===== config.mk =====
export PLATFORM = ihp-sg13g2
export DESIGN_NAME = ifetch_ctrl
export DESIGN_NICKNAME = d
export VERILOG_FILES = /design/src/rtl/ifetch_ctrl.sv
export SDC_FILE = /design/constraint.sdc
export NUM_CORES = 1
export LEC_CHECK = 0
export BUFFER_PORTS_ARGS = -buffer_cell sg13g2_buf_2
export CORE_MARGIN = 24
export CORE_UTILIZATION = 50
export DETAILED_ROUTE_END_ITERATION = 8
export GPL_TIMING_DRIVEN = 0
export PLACE_DENSITY = 0.79
export REMOVE_ABC_BUFFERS = 1
export SYNTH_ARGS = -nofsm -noshare
export SYNTH_HDL_FRONTEND = slang
export SYNTH_SLANG_ARGS = --single-unit
export TNS_END_PERCENT = 1

===== constraint.sdc =====
create_clock -name clk -period 3.25 [get_ports clk]
set_input_delay 0.1625 -clock clk [delete_from_list [all_inputs] [get_ports clk]]
set_output_delay 0.1625 -clock clk [all_outputs]
set_load 0.03 [all_outputs]

===== src/rtl/ifetch_ctrl.sv =====
// Instruction fetch controller: walks a byte PC through a combinational ROM and
// hands one instruction per cycle to decode. Optional fault checking via IFETCH_FAULT_EN.
module ifetch_ctrl #(
   parameter logic [31:0] RESET_PC = 32'h0000_0000,
   parameter int          ROM_AW   = 14
) (
   input  logic              clk,
   input  logic              rst_n,
   input  logic              en_i,
   input  logic              redirect_i,
   input  logic [31:0]       redirect_pc_i,
   output logic [ROM_AW-1:0] rom_addr_o,
   input  logic [31:0]       rom_data_i,
   output logic [31:0]       inst_o,
   output logic [31:0]       pc_o,
   output logic              inst_valid_o,
   input  logic              inst_ready_i,
   output logic              fault_o
);

   typedef enum logic [1:0] {IDLE, RUN, FAULT} state_t;

   state_t      r_state;
   state_t      w_stateNext;
   logic [31:0] r_fetchPc;
   logic [31:0] r_inst;
   logic [31:0] r_pc;
   logic        r_valid;
   logic        r_fault;

   logic [31:0] w_redirectPc;
   logic        w_slotFree;
   logic        w_redirect;
   logic        w_fetch;
   logic        w_fault;

   assign rom_addr_o   = r_fetchPc[ROM_AW+1:2];
   assign inst_o       = r_inst;
   assign pc_o         = r_pc;
   assign inst_valid_o = r_valid;
   assign fault_o      = r_fault;

   // A redirect always wins; a fetch needs RUN, enable and a free output slot.
   always_comb begin
      w_slotFree = !r_valid || inst_ready_i;
      w_redirect = redirect_i && (r_state != FAULT);
      w_fetch    = (r_state == RUN) && en_i && !w_redirect && w_slotFree;
`ifdef IFETCH_FAULT_EN
      w_redirectPc = redirect_pc_i;
      w_fault      = (w_redirect && (redirect_pc_i[1:0] != 2'b00)) ||
                     (w_fetch && ((r_fetchPc >> (ROM_AW + 2)) != 32'd0));
`else
      w_redirectPc = redirect_pc_i & ~32'h0000_0003;
      w_fault      = 1'b0;
`endif
   end

   always_comb begin
      w_stateNext = r_state;
      case (r_state)
         IDLE:    if (en_i) w_stateNext = RUN;
         RUN:     if (!en_i) w_stateNext = IDLE;
         FAULT:   w_stateNext = FAULT;
         default: w_stateNext = IDLE;
      endcase
      if (w_fault) w_stateNext = FAULT;
   end

   always_ff @(posedge clk or negedge rst_n) begin
      if (!rst_n) begin
         r_state <= IDLE;
      end else begin
         r_state <= w_stateNext;
      end
   end

   // A fault leaves fetch_pc untouched so the faulting context stays visible.
   always_ff @(posedge clk or negedge rst_n) begin
      if (!rst_n) begin
         r_fetchPc <= RESET_PC;
         r_inst    <= 32'd0;
         r_pc      <= 32'd0;
         r_valid   <= 1'b0;
         r_fault   <= 1'b0;
      end else if (w_fault) begin
         r_fault <= 1'b1;
         r_valid <= 1'b0;
      end else if (w_redirect) begin
         r_fetchPc <= w_redirectPc;
         r_valid   <= 1'b0;
      end else if (r_state == FAULT) begin
         r_valid <= 1'b0;
      end else if (w_fetch) begin
         r_inst    <= rom_data_i;
         r_pc      <= r_fetchPc;
         r_valid   <= 1'b1;
         r_fetchPc <= r_fetchPc + 32'd4;
      end else if (w_slotFree) begin
         r_valid <= 1'b0;
      end
   end

endmodule

## Word-level counts from Yosys, hierarchy flattened

Cells that the tools add are included.

| storage, ports and cells | value |
|---|---|
| register bits after elaboration | 99 |
| bits of input ports | 69 |
| output and inout bits | 80 |
| word-level logic and storage cells | 37 |

| cells by class | value |
|---|---|
| add/sub/neg operators | 1 |
| equal/unequal tests | 6 |
| multiplexer cells | 10 |
| bitwise logic cells | 2 |
| reduce and logical (&&, ||, !) cells | 13 |

Operators with widths:

| operator | count |
|---|---|
| 32-bit 2-to-1 mux | 3 |
| 32-bit by 3-bit adder with 32-bit output (second input constant) | 1 |
| 2-bit inequality test (second input constant) | 4 |
| 2-bit one-hot mux with 3 select lines | 1 |
| 1-bit logical AND | 4 |
| 1-bit 2-to-1 mux | 4 |
| 2-bit 2-to-1 mux | 2 |
| 2-bit AND reduction | 2 |
| 4-bit nonzero test | 1 |
| 3-bit AND reduction | 1 |
| 2-bit by 1-bit equality test with 1-bit output (second input constant) | 1 |
| 2-bit equality test (second input constant) | 1 |
| 1-bit logical NOT | 2 |
| 2-bit logical NOT | 1 |
| 1-bit inverter | 2 |
| 2-bit nonzero test | 1 |
| 1-bit logical OR | 1 |

## Depth between registers and ports, before layout

Gate-level depths: netlist (run 1).

| logic depth | value |
|---|---|
| depth after elaboration | 8 |
| gate-level depth with buffers | 7 |
| depth with buffers taken out | 5 |

## Least setup slack after synthesis (run 1)

OpenSTA, ideal clock, no wires.

| timing | value |
|---|---|
| path kind | reg2reg |
| start | register r_valid, in the netlist inst_valid_o |
| end | register r_fetchPc[28] |
| library setup time | 0.123 ns |
| arrival | 1.032 ns |
| data required time | 3.127 ns |
| slack | 2.094 ns |
| cell stages (with the launch flop) | 7 |
| buffers on the path | 1 |
| period minus slack after synthesis | 1.156 ns |
| path through | dfrbpq_1 -> nor2b_1 -> or4_2 -> buf_8 -> nor4_2 -> xnor2_1 -> a21oi_1 |

| on the way | value |
|---|---|
| word-level cells in the longest chain between the ends | 5 |

Ends and longest elaborated chain:

| item | RTL line | source |
|---|---|---|
| start, declared | 28 | `logic r_valid;` |
| start signal, assigned | 83 | `r_valid <= 1'b0;` |
| start signal, assigned | 87 | `r_valid <= 1'b0;` |
| start signal, assigned | 90 | `r_valid <= 1'b0;` |
| 1-bit logical NOT | 45 | `w_slotFree = !r_valid \|\| inst_ready_i;` |
| 1-bit logical OR | 45 |  |
| 1-bit logical AND | 47 | `w_fetch = (r_state == RUN) && en_i && !w_redirect && w_slotFree;` |
| 2-bit nonzero test (no line) | - |  |
| 2-bit AND reduction (no line) | - |  |
| end signal, assigned | 89 | `r_fetchPc <= w_redirectPc;` |
| end signal, assigned | 97 | `r_fetchPc <= r_fetchPc + 32'd4;` |
| end, declared | 25 | `logic [31:0] r_fetchPc;` |

Every way passes these cells.
A chain may end at the register's enable or synchronous reset.

## Worst setup path after layout (run 1)

| timing | value |
|---|---|
| start | register r_state[1] |
| end | register r_inst[19], in the netlist inst_o[19] |

| on the way | value |
|---|---|
| word-level cells in the longest chain between the ends | 6 |
| elaborated cells on any way between the ends | 11 |
| those cells by class | eq/ne: 3; bitwise: 2; reduce/logical: 6 |

Ends and longest elaborated chain:

| item | RTL line | source |
|---|---|---|
| start, declared | 23 | `state_t r_state;` |
| start signal, assigned | 73 | `r_state <= w_stateNext;` |
| 2-bit inequality test | 46 | `w_redirect = redirect_i && (r_state != FAULT);` |
| 1-bit logical AND | 46 |  |
| 1-bit logical NOT | 47 |  |
| 1-bit logical AND (2 in series) | 47 |  |
| 3-bit AND reduction (no line) (*) | - |  |
| end signal, assigned | 94 | `r_inst <= rom_data_i;` |
| end, declared | 26 | `logic [31:0] r_inst;` |

Every way passes the cells marked *; elsewhere a longest branch is shown, timed or not.

==> flow_metrics.tcl, run 1 <==
set metrics [dict create \
    cts_setup_buffers 0 \
    drc 0 \
    core_area_sq_um 15300 \
    cts_resized 0 \
    status "finished with violations" \
    root_buffer "buf_4" \
    violations "max-fanout violations" \
    worstPathArrival_ps 1960 \
    end_kind "flip-flop" \
    track_usage_pct 7.56 \
    syn_area_sq_um 8010 \
    layout-drive-gt1-share_pct 31.4 \
    rsz0062_at_grt "false" \
    drv_fanout 1 \
    start_kind "flip-flop" \
    die_area_sq_um 30500 \
    antenna_found_initial 0 \
    clk_pin_slew_ps 40 \
    synth.ff_latch_count 95 \
    dp_hpwl_microns 13700 \
    syn_inst 358 \
    setup_viol 0 \
    synth_cell_type_count 31 \
    num_tap_cells 0 \
    path_max_fanout 8 \
    cts_made_buffers 17 \
    final_cell_mix "buf_2, dfrbpq_1, mux2_1" \
    ys_seq_area_share_pct 58.1 \
    final_antenna_net_count 0 \
    rows 32 \
    drt_iter0_drc 180 \
    finalWirelength_microns 17500 \
    setup_tns_ps 0 \
    cts.path.max_buffers 2 \
    path_class "flip-flop to flip-flop" \
    cp_data_required_time_ps 3460 \
    cts_sinks 95 \
    clock.fmax_mhz 571 \
    grt_pass1_vias 3551 \
    power_mw 3.13 \
    whs_ps 15.6 \
    dp_slack_ps 1480 \
    syn_avg_cell_area_sq_um 22.4 \
    cts_max_level 4 \
    final_common_cell "buf_2" \
    drv_slew 0 \
    synth_top_area_share_pct 58.1 \
    dpl.cell_count 512 \
    final_cell_count_no_fill 560 \
    synthToLayoutAreaGrowth_pct 25.6 \
    grt_overflow_total 0 \
    ctsHoldBuffers 14 \
    cts_tree "done" \
    power_density_nw_per_um2 311 \
    chipHeight_microns 175 \
    clk_latency_ps 330 \
    die_w_microns 175 \
    drtPass1Iterations 4 \
    grt_pass1_wl_microns 26000 \
    nets 630 \
    cap_violations 0 \
    yosys.area.top_type "dfrbpq_1" \
    wl_per_cell_microns 31.2 \
    yosysWarnings 1 \
    diodes 0 \
    via_per_inst 5.80 \
    io_buffers 143 \
    io_pins 149 \
    synth.area.top_cells "dfrbpq_1, mux2_1, a21oi_1, buf_8, nor2_1" \
    post-route-period-util_pct 53.9 \
    peakVddDrop_uv 6690 \
    grt_max_degree 17 \
    setup_ws_ps 1500 \
    skew_ps 4.05 \
    place_congestion 0.556 \
    hold_class "input pin to flip-flop" \
    slew_headroom_pct 84.3 \
    worst_pin_slew_ps 394 \
    via_count 3246 \
    leakagePower_nw 405 \
    num-fill-cells 693 \
    post-route-min-period_ps 1750 \
    start_util_pct 52.5 \
    hold_violations 0 \
]
## kinds of logic (layout without fill, tap and decap cells)
| family | Yosys count | count (layout) | synth area share (%) |
|---|---|---|---|
| other cells | 1 | 3 | 0.0906 |
| compound gates | 31 | 31 | 3.55 |
| mux | 62 | 62 | 14.1 |
| flops | 95 | 95 | 58.1 |
| buf+inv | 42 | 242 | 6.32 |
| xor+xnor | 29 | 29 | 5.25 |
| simple gates | 98 | 98 | 12.7 |
## synthesized netlist by cell type (all sizes together)
library cell	number
nor3	2
tielo	1
mux2	62
inv	5
nor2b	1
xor2	14
a21oi	30
nand3	13
and3	2
nor4	13
nand2b	2
a21o	1
or2	1
xnor2	15
and2	5
nand4	12
or4	1
nand2	10
and4	3
nand3b	1
nor2	32
dfrbpq	95
buf	37
## sequential cells by signal, summed over array words and instances (netlist names)
register,cells
r_state,2
inst_o,32
r_fetchPc,30
inst_valid_o,1
pc_o,30
## per-layer routing
layer | share of wire [%] | GRT usage [%] | wire length (microns)
Metal2 | 55 | 18.8 | 9540
Metal5 | 0 | 0 | 0
Metal4 | 0.56 | 0 | 98
Metal3 | 45 | 12.1 | 7860
## critical path: stages (launching register included)
cell and delay [ps]:
dfrbpq_1 180, nand2b_2 130, inv_1 50, nand3b_1 150, nor2_1 190, buf_1 260
buf_1 200, buf_1 250, mux2_1 220
## path summary, 6_finish.rpt
check	from	endpoint	slack, ps	cells after the start
min reg2reg	inst_o[12]$_DFFE_PN0P_	inst_o[12]$_DFFE_PN0P_	320	1
max in group asynchronous	rst_n	pc_o[22]$_DFFE_PN0P_	2300	5
min	redirect_pc_i[25]	r_fetchPc[25]$_DFFE_PN0P_	20	3
max	r_state[1]$_DFFE_PN0P_	inst_o[19]$_DFFE_PN0P_	1500	8
max reg2reg	r_state[1]$_DFFE_PN0P_	inst_o[19]$_DFFE_PN0P_	1500	8
min in group asynchronous	rst_n	r_fetchPc[6]$_DFFE_PN0P_	220	2
## power breakdown
part | internal [mW] | switching [mW]
registers | 1.81 | 0.0846
clock network | 0.372 | 0.285
logic | 0.253 | 0.332
total | 2.43 | 0.702
## layout make-up
class                      count  area [sq um]  share of cell area [%]
clock buffer                  17           392                    3.89
timing repair buffer         219          2120                    21.1
inverter                       5          27.2                   0.270
clock inverter                 1          5.44                  0.0541
multi-input combinational    220          2850                    28.3
sequential                    95          4650                    46.2
tie                            3          21.8                   0.216
## metrics by stage
step | util [%] | cell area [sq um]
5_1_grt | 65.9 | 10100
2_1_floorplan | - | 7550
6_report | 65.9 | 10100
4_1_cts | 64.2 | 9810
3_5_place_dp | 60.1 | 9180
3_3_place_gp | 57.9 | 8850
Power figures use the tool's default switching activity.
==> inputs of run 2 (changes only) <==
clock period = 1.7 ns   (was 3.25 ns; I/O delays follow)
==> run 2 against run 1 <==
Compared with the run above:
- the flow still finishes with violations (max-fanout violations)
- setup slack got worse by 1400 ps
- worst hold slack improved by 140 ps
- critical path type unchanged
- cell count increased by 6.3%
==> flow_metrics.tcl, run 2 (synthesized netlist as in run 1, its figures left out) <==
set metrics [dict create \
    grtUsagemetal4_pct 0 \
    post-route-min-period_ps 1570 \
    hold_violations 0 \
    cts_made_buffers 17 \
    violations "max-fanout violations" \
    switching_share_pct 23.0 \
    place_congestion 0.556 \
    final_common_cell "buf_2" \
    grt_pass1_vias 3768 \
    peakVddDrop_uv 12300 \
    wl_per_cell_microns 32.7 \
    drtPass1Iterations 4 \
    dp_hpwl_microns 13700 \
    cts_sinks 95 \
    dpl.cell_count 512 \
    status "finished with violations" \
    largest_reg_flops 32 \
    die_area_sq_um 30500 \
    post-route-period-util_pct 92.5 \
    finalWirelength_microns 19500 \
    drc 0 \
    die_w_microns 175 \
    end_kind "flip-flop" \
    rows 32 \
    grt_overflow_total 0 \
    clk_latency_ps 330 \
    skew_ps 4.16 \
    start_kind "flip-flop" \
    slew_headroom_pct 84.1 \
    cp_data_required_time_ps 1910 \
    root_buffer "buf_4" \
    worstPathArrival_ps 1780 \
    clk_pin_slew_ps 40 \
    synthToLayoutAreaGrowth_pct 32.9 \
    seqPwrFrac_pct 59.5 \
    path_class "flip-flop to flip-flop" \
    via_per_inst 5.90 \
    cts.path.max_buffers 2 \
    hold_class "input pin to async pin" \
    clock.fmax_mhz 636 \
    grtUsagemetal3_pct 12.8 \
    p_int_mw 4.69 \
    power_density_nw_per_um2 573 \
    grt_max_degree 17 \
    cts_max_level 4 \
    p_sw_mw 1.41 \
    cp_slowest_cell "mux2_1" \
    drt_iter0_drc 210 \
    chipHeight_microns 175 \
    power_frac_comb_pct 19.5 \
    num_tap_cells 0 \
    via_count 3509 \
    whs_ps 151 \
    layout-drive-gt1-share_pct 30.3 \
    busiest_layer "Metal2" \
    io_pins 149 \
    cap_violations 0 \
    nets 665 \
    crit_top_cell "buf_2" \
    setup_viol 0 \
    final_antenna_net_count 0 \
    clkPwrFrac_pct 21.0 \
    final_cell_count_no_fill 595 \
    antenna_found_initial 0 \
    diodes 0 \
    cts_setup_buffers 0 \
    rsz0062_at_grt "false" \
    path_max_fanout 8 \
    power_mw 6.10 \
    grtUsagemetal2_pct 22.5 \
    cts_tree "done" \
    core_area_sq_um 15300 \
    drv_slew 0 \
    start_util_pct 52.5 \
    grt_pass1_wl_microns 29200 \
    final_cell_mix "buf_2, dfrbpq_1, dlygate4sd3_1" \
    io_buffers 143 \
    drv_fanout 1 \
    worst_pin_slew_ps 400 \
    setup_tns_ps 0 \
    track_usage_pct 8.54 \
    crit_chain "nand2b_2, inv_1, nand3b_1, nor2_2, buf_2, buf_1, buf_2, mux2_1" \
    leakagePower_nw 385 \
    critPathMaxStageDelay_ps 210 \
]
[run 2: cell types whose count changed in the layout (fill, tap and decap cells not counted)]
cell           before  now
buf_1              46   43
buf_2             143  146
nor2_1             31   30
nor2_2              1    2
dlygate4sd3_1      30   65
[run 2: through the flow]
stage               area [sq um]  worst slack [ps]  utilization (%)
floorplan                   7550             -1300                -
global placement            8850             -2060             57.9
detailed placement          9180             -66.3             60.1
CTS                        10600              5.24             69.7
global route               10600              30.5             69.7
finish                     10600               127             69.7
[run 2: power by group through the flow]
stage / sequential [mW] / clock, mW / combinational [mW]
2_1_floorplan: 3.94 / 0 / 0.313
3_3_place_gp: 3.63 / 0 / 1.09
3_5_place_dp: 3.64 / 0 / 1.09
4_1_cts: 3.62 / 1.28 / 1.19
5_1_grt: 3.66 / 1.38 / 1.27
6_report: 3.63 / 1.28 / 1.19
[run 2: layout make-up]
class | instances | area, sq um
Inverter | 5 | 27.2
Timing Repair Buffer | 254 | 2700
Sequential cell | 95 | 4650
Multi-Input combinational cell | 220 | 2850
Fill cell | 639 | 4620
Tie cell | 3 | 21.8
Clock buffer | 17 | 392
Clock inverter | 1 | 5.44
[run 2: routing by layer]
metal	vias up	routed length, microns
Metal1	1783	-
Metal4	0	225
Metal3	50	8230
Metal2	1676	11000
Metal5	-	0
[run 2: worst paths after layout]
check,cells after the start,end,slack [ps],from
setup / recovery,8,inst_o[10]$_DFFE_PN0P_,130,r_state[1]$_DFFE_PN0P_
hold / removal,2,r_fetchPc[6]$_DFFE_PN0P_,150,rst_n
setup reg to reg,8,inst_o[10]$_DFFE_PN0P_,130,r_state[1]$_DFFE_PN0P_
hold reg to reg,1,pc_o[7]$_DFFE_PN0P_,320,pc_o[7]$_DFFE_PN0P_
max in group asynchronous,5,inst_o[26]$_DFFE_PN0P_,780,rst_n
min in group clk,5,r_fetchPc[2]$_DFFE_PN0P_,290,inst_ready_i
[run 2: critical path, delay by kind of cell, from the launching register on]
| kind | cells | cell delay (ps) |
|---|---|---|
| buffers and inverters | 4 | 580 |
| flip-flops | 1 | 190 |
| multiplexers | 1 | 210 |
| AND/OR/NAND/NOR | 3 | 450 |
[run 2: what timing repair did]
action | 4_1_cts | 5_1_grt
hold buffers | 65 | 0
endpoints found under the hold margin | 64 | 0
setup endpoints to repair | 16 | 16
resized for setup | 1 | 3
==> inputs of run 3 (changes only) <==
CORE_UTILIZATION = 45   (was 50)
PLACE_DENSITY = 0.72   (was 0.79)
==> run 3 against run 2 <==
Compared with the run above:
- the flow still finishes with violations (max-fanout violations)
- clock power hardly changed
- die area rose by 8.0%
- highest routed layer unchanged
- worst hold slack better by 58 ps
- clock skew up 0.75 ps
- critical path type unchanged
==> flow_metrics.tcl, run 3 (synthesized netlist as in run 1, its figures left out) <==
set metrics [dict create \
    crit_top_cell "buf_1" \
    drv_fanout 1 \
    placed_area_sq_um 9190 \
    peakVddDrop_uv 5680 \
    start_util_pct 46.7 \
    antenna_found_initial 0 \
    violations "max-fanout violations" \
    finalWirelength_microns 18000 \
    utilization_pct 62.1 \
    cp_slowest_cell "buf_1" \
    largest_reg_flops 32 \
    diodes 0 \
    final_antenna_net_count 0 \
    ff_latch_area_sq_um 4650 \
    start_kind "flip-flop" \
    cap_violations 0 \
    setup_tns_ps 0 \
    drt_iter0_drc 169 \
    grt_max_degree 17 \
    post-route-period-util_pct 90.6 \
    critPathMaxStageDelay_ps 290 \
    die_area_sq_um 32900 \
    die_w_microns 181 \
    cts_tree "done" \
    hold_violations 0 \
    status "finished with violations" \
    leakagePower_nw 500 \
    slew_headroom_pct 82.1 \
    num-fill-cells 796 \
    timing.rr.end "pc_o[11]$_DFFE_PN0P_" \
    grt_pass1_vias 3758 \
    rsz0062_at_grt "false" \
    clk_latency_ps 330 \
    track_usage_pct 7.36 \
    worstPathArrival_ps 1750 \
    multi_input_area_sq_um 2850 \
    cts_max_level 4 \
    via_per_inst 5.70 \
    path_max_fanout 8 \
    r2r_slack_ps 160 \
    setup_viol 0 \
    clock.fmax_mhz 649 \
    power_mw 6.03 \
    worst_pin_slew_ps 449 \
    cp_data_required_time_ps 1910 \
    clk_pin_slew_ps 40 \
    reg2reg_from "r_state[1]$_DFFE_PN0P_" \
    num_tap_cells 0 \
    cts.path.max_buffers 2 \
    fin_area_sq_um 10600 \
    final_cell_mix "buf_2, dfrbpq_1, dlygate4sd3_1" \
    place_congestion 0.579 \
    final_common_cell "buf_2" \
    layout-drive-gt1-share_pct 29.7 \
    dp_hpwl_microns 13500 \
    root_buffer "buf_4" \
    via_count 3400 \
    wl_per_cell_microns 30.1 \
    grt_overflow_total 0 \
    drv_slew 0 \
    crit_chain "nand2b_2, inv_1, nand3b_1, nor2_1, buf_1, buf_1, mux2_2" \
    power_density_nw_per_um2 567 \
    drc 0 \
    drtPass1Iterations 4 \
    cts_sinks 95 \
    cts_made_buffers 17 \
    path_class "flip-flop to flip-flop" \
    reg2reg_depth 7 \
    skew_ps 4.91 \
    rows 34 \
    nets 666 \
    synthToLayoutAreaGrowth_pct 32.9 \
    io_pins 149 \
    hold_class "input pin to async pin" \
    grt_pass1_wl_microns 27500 \
    end_kind "flip-flop" \
    chipHeight_microns 181 \
    post-route-min-period_ps 1540 \
    io_buffers 143 \
    core_area_sq_um 17100 \
]
==> run 3: cell count changes in the layout (fill, tap and decap cells not counted) <==
cell    delta
nor2_1     +1
buf_2      -2
buf_1      +3
nor2_2     -1
==> run 3: power by group <==
part | total [mW] | internal, mW | switching (mW)
clock network | 1.25 | 0.711 | 0.536
logic | 1.17 | 0.528 | 0.647
registers | 3.61 | 3.45 | 0.159
==> run 3: final cells by class <==
| cell class | instances | share of cell area, % |
|---|---|---|
| clock buffers | 17 | 3.68 |
| clock inverters | 1 | 0.0511 |
| inverters | 5 | 0.256 |
| multi-input cells | 220 | 26.7 |
| flip-flops and latches | 95 | 43.7 |
| tie cells | 3 | 0.204 |
| repair buffers | 255 | 25.4 |
==> run 3: layer usage <==
metal   vias to the layer above  wire, microns  track usage [%]
Metal1                     1782              -                -
Metal2                     1585           9440             17.5
Metal3                       33           8330             12.2
Metal4                        0            199            0.324
Metal5                        -              0                0
==> run 3: what timing repair did <==
item                                    CTS  global route
hold buffers                             65             0
setup buffers                             0             0
endpoints found under the setup margin    0             2
hold endpoints to repair                 64             0
resized for setup                         0             1
==> run 3: worst max path at each step <==
stage	end	slack [ps]	startpoint
after global placement	pc_o[11]$_DFFE_PN0P_	-2090	r_state[1]$_DFFE_PN0P_
after detailed placement	r_fetchPc[20]$_DFFE_PN0P_	120	r_fetchPc[7]$_DFFE_PN0P_
after floorplan	pc_o[11]$_DFFE_PN0P_	-1300	inst_valid_o$_DFFE_PN0P_
after CTS	r_fetchPc[20]$_DFFE_PN0P_	100	r_fetchPc[7]$_DFFE_PN0P_
final	pc_o[11]$_DFFE_PN0P_	160	r_state[1]$_DFFE_PN0P_
after global routing	pc_o[11]$_DFFE_PN0P_	30	r_state[1]$_DFFE_PN0P_
==> run 3: critical path, delay by kind of cell, from the launching register on <==
kind / cells / cell delay [ps]
and+or+nand+nor: 3 / 440
buffers and inverters: 3 / 570
muxes: 1 / 240
DFF: 1 / 170
==> run 3: metrics by stage <==
stage | hold slack [ps] | cells | worst slack [ps]
after floorplan | 138 | 323 | -1300
after global placement | 221 | 466 | -2090
after detailed placement | 236 | 513 | 125
after CTS | 205 | 596 | 101
after global routing | 212 | 596 | 26.7
final | 209 | 596 | 160
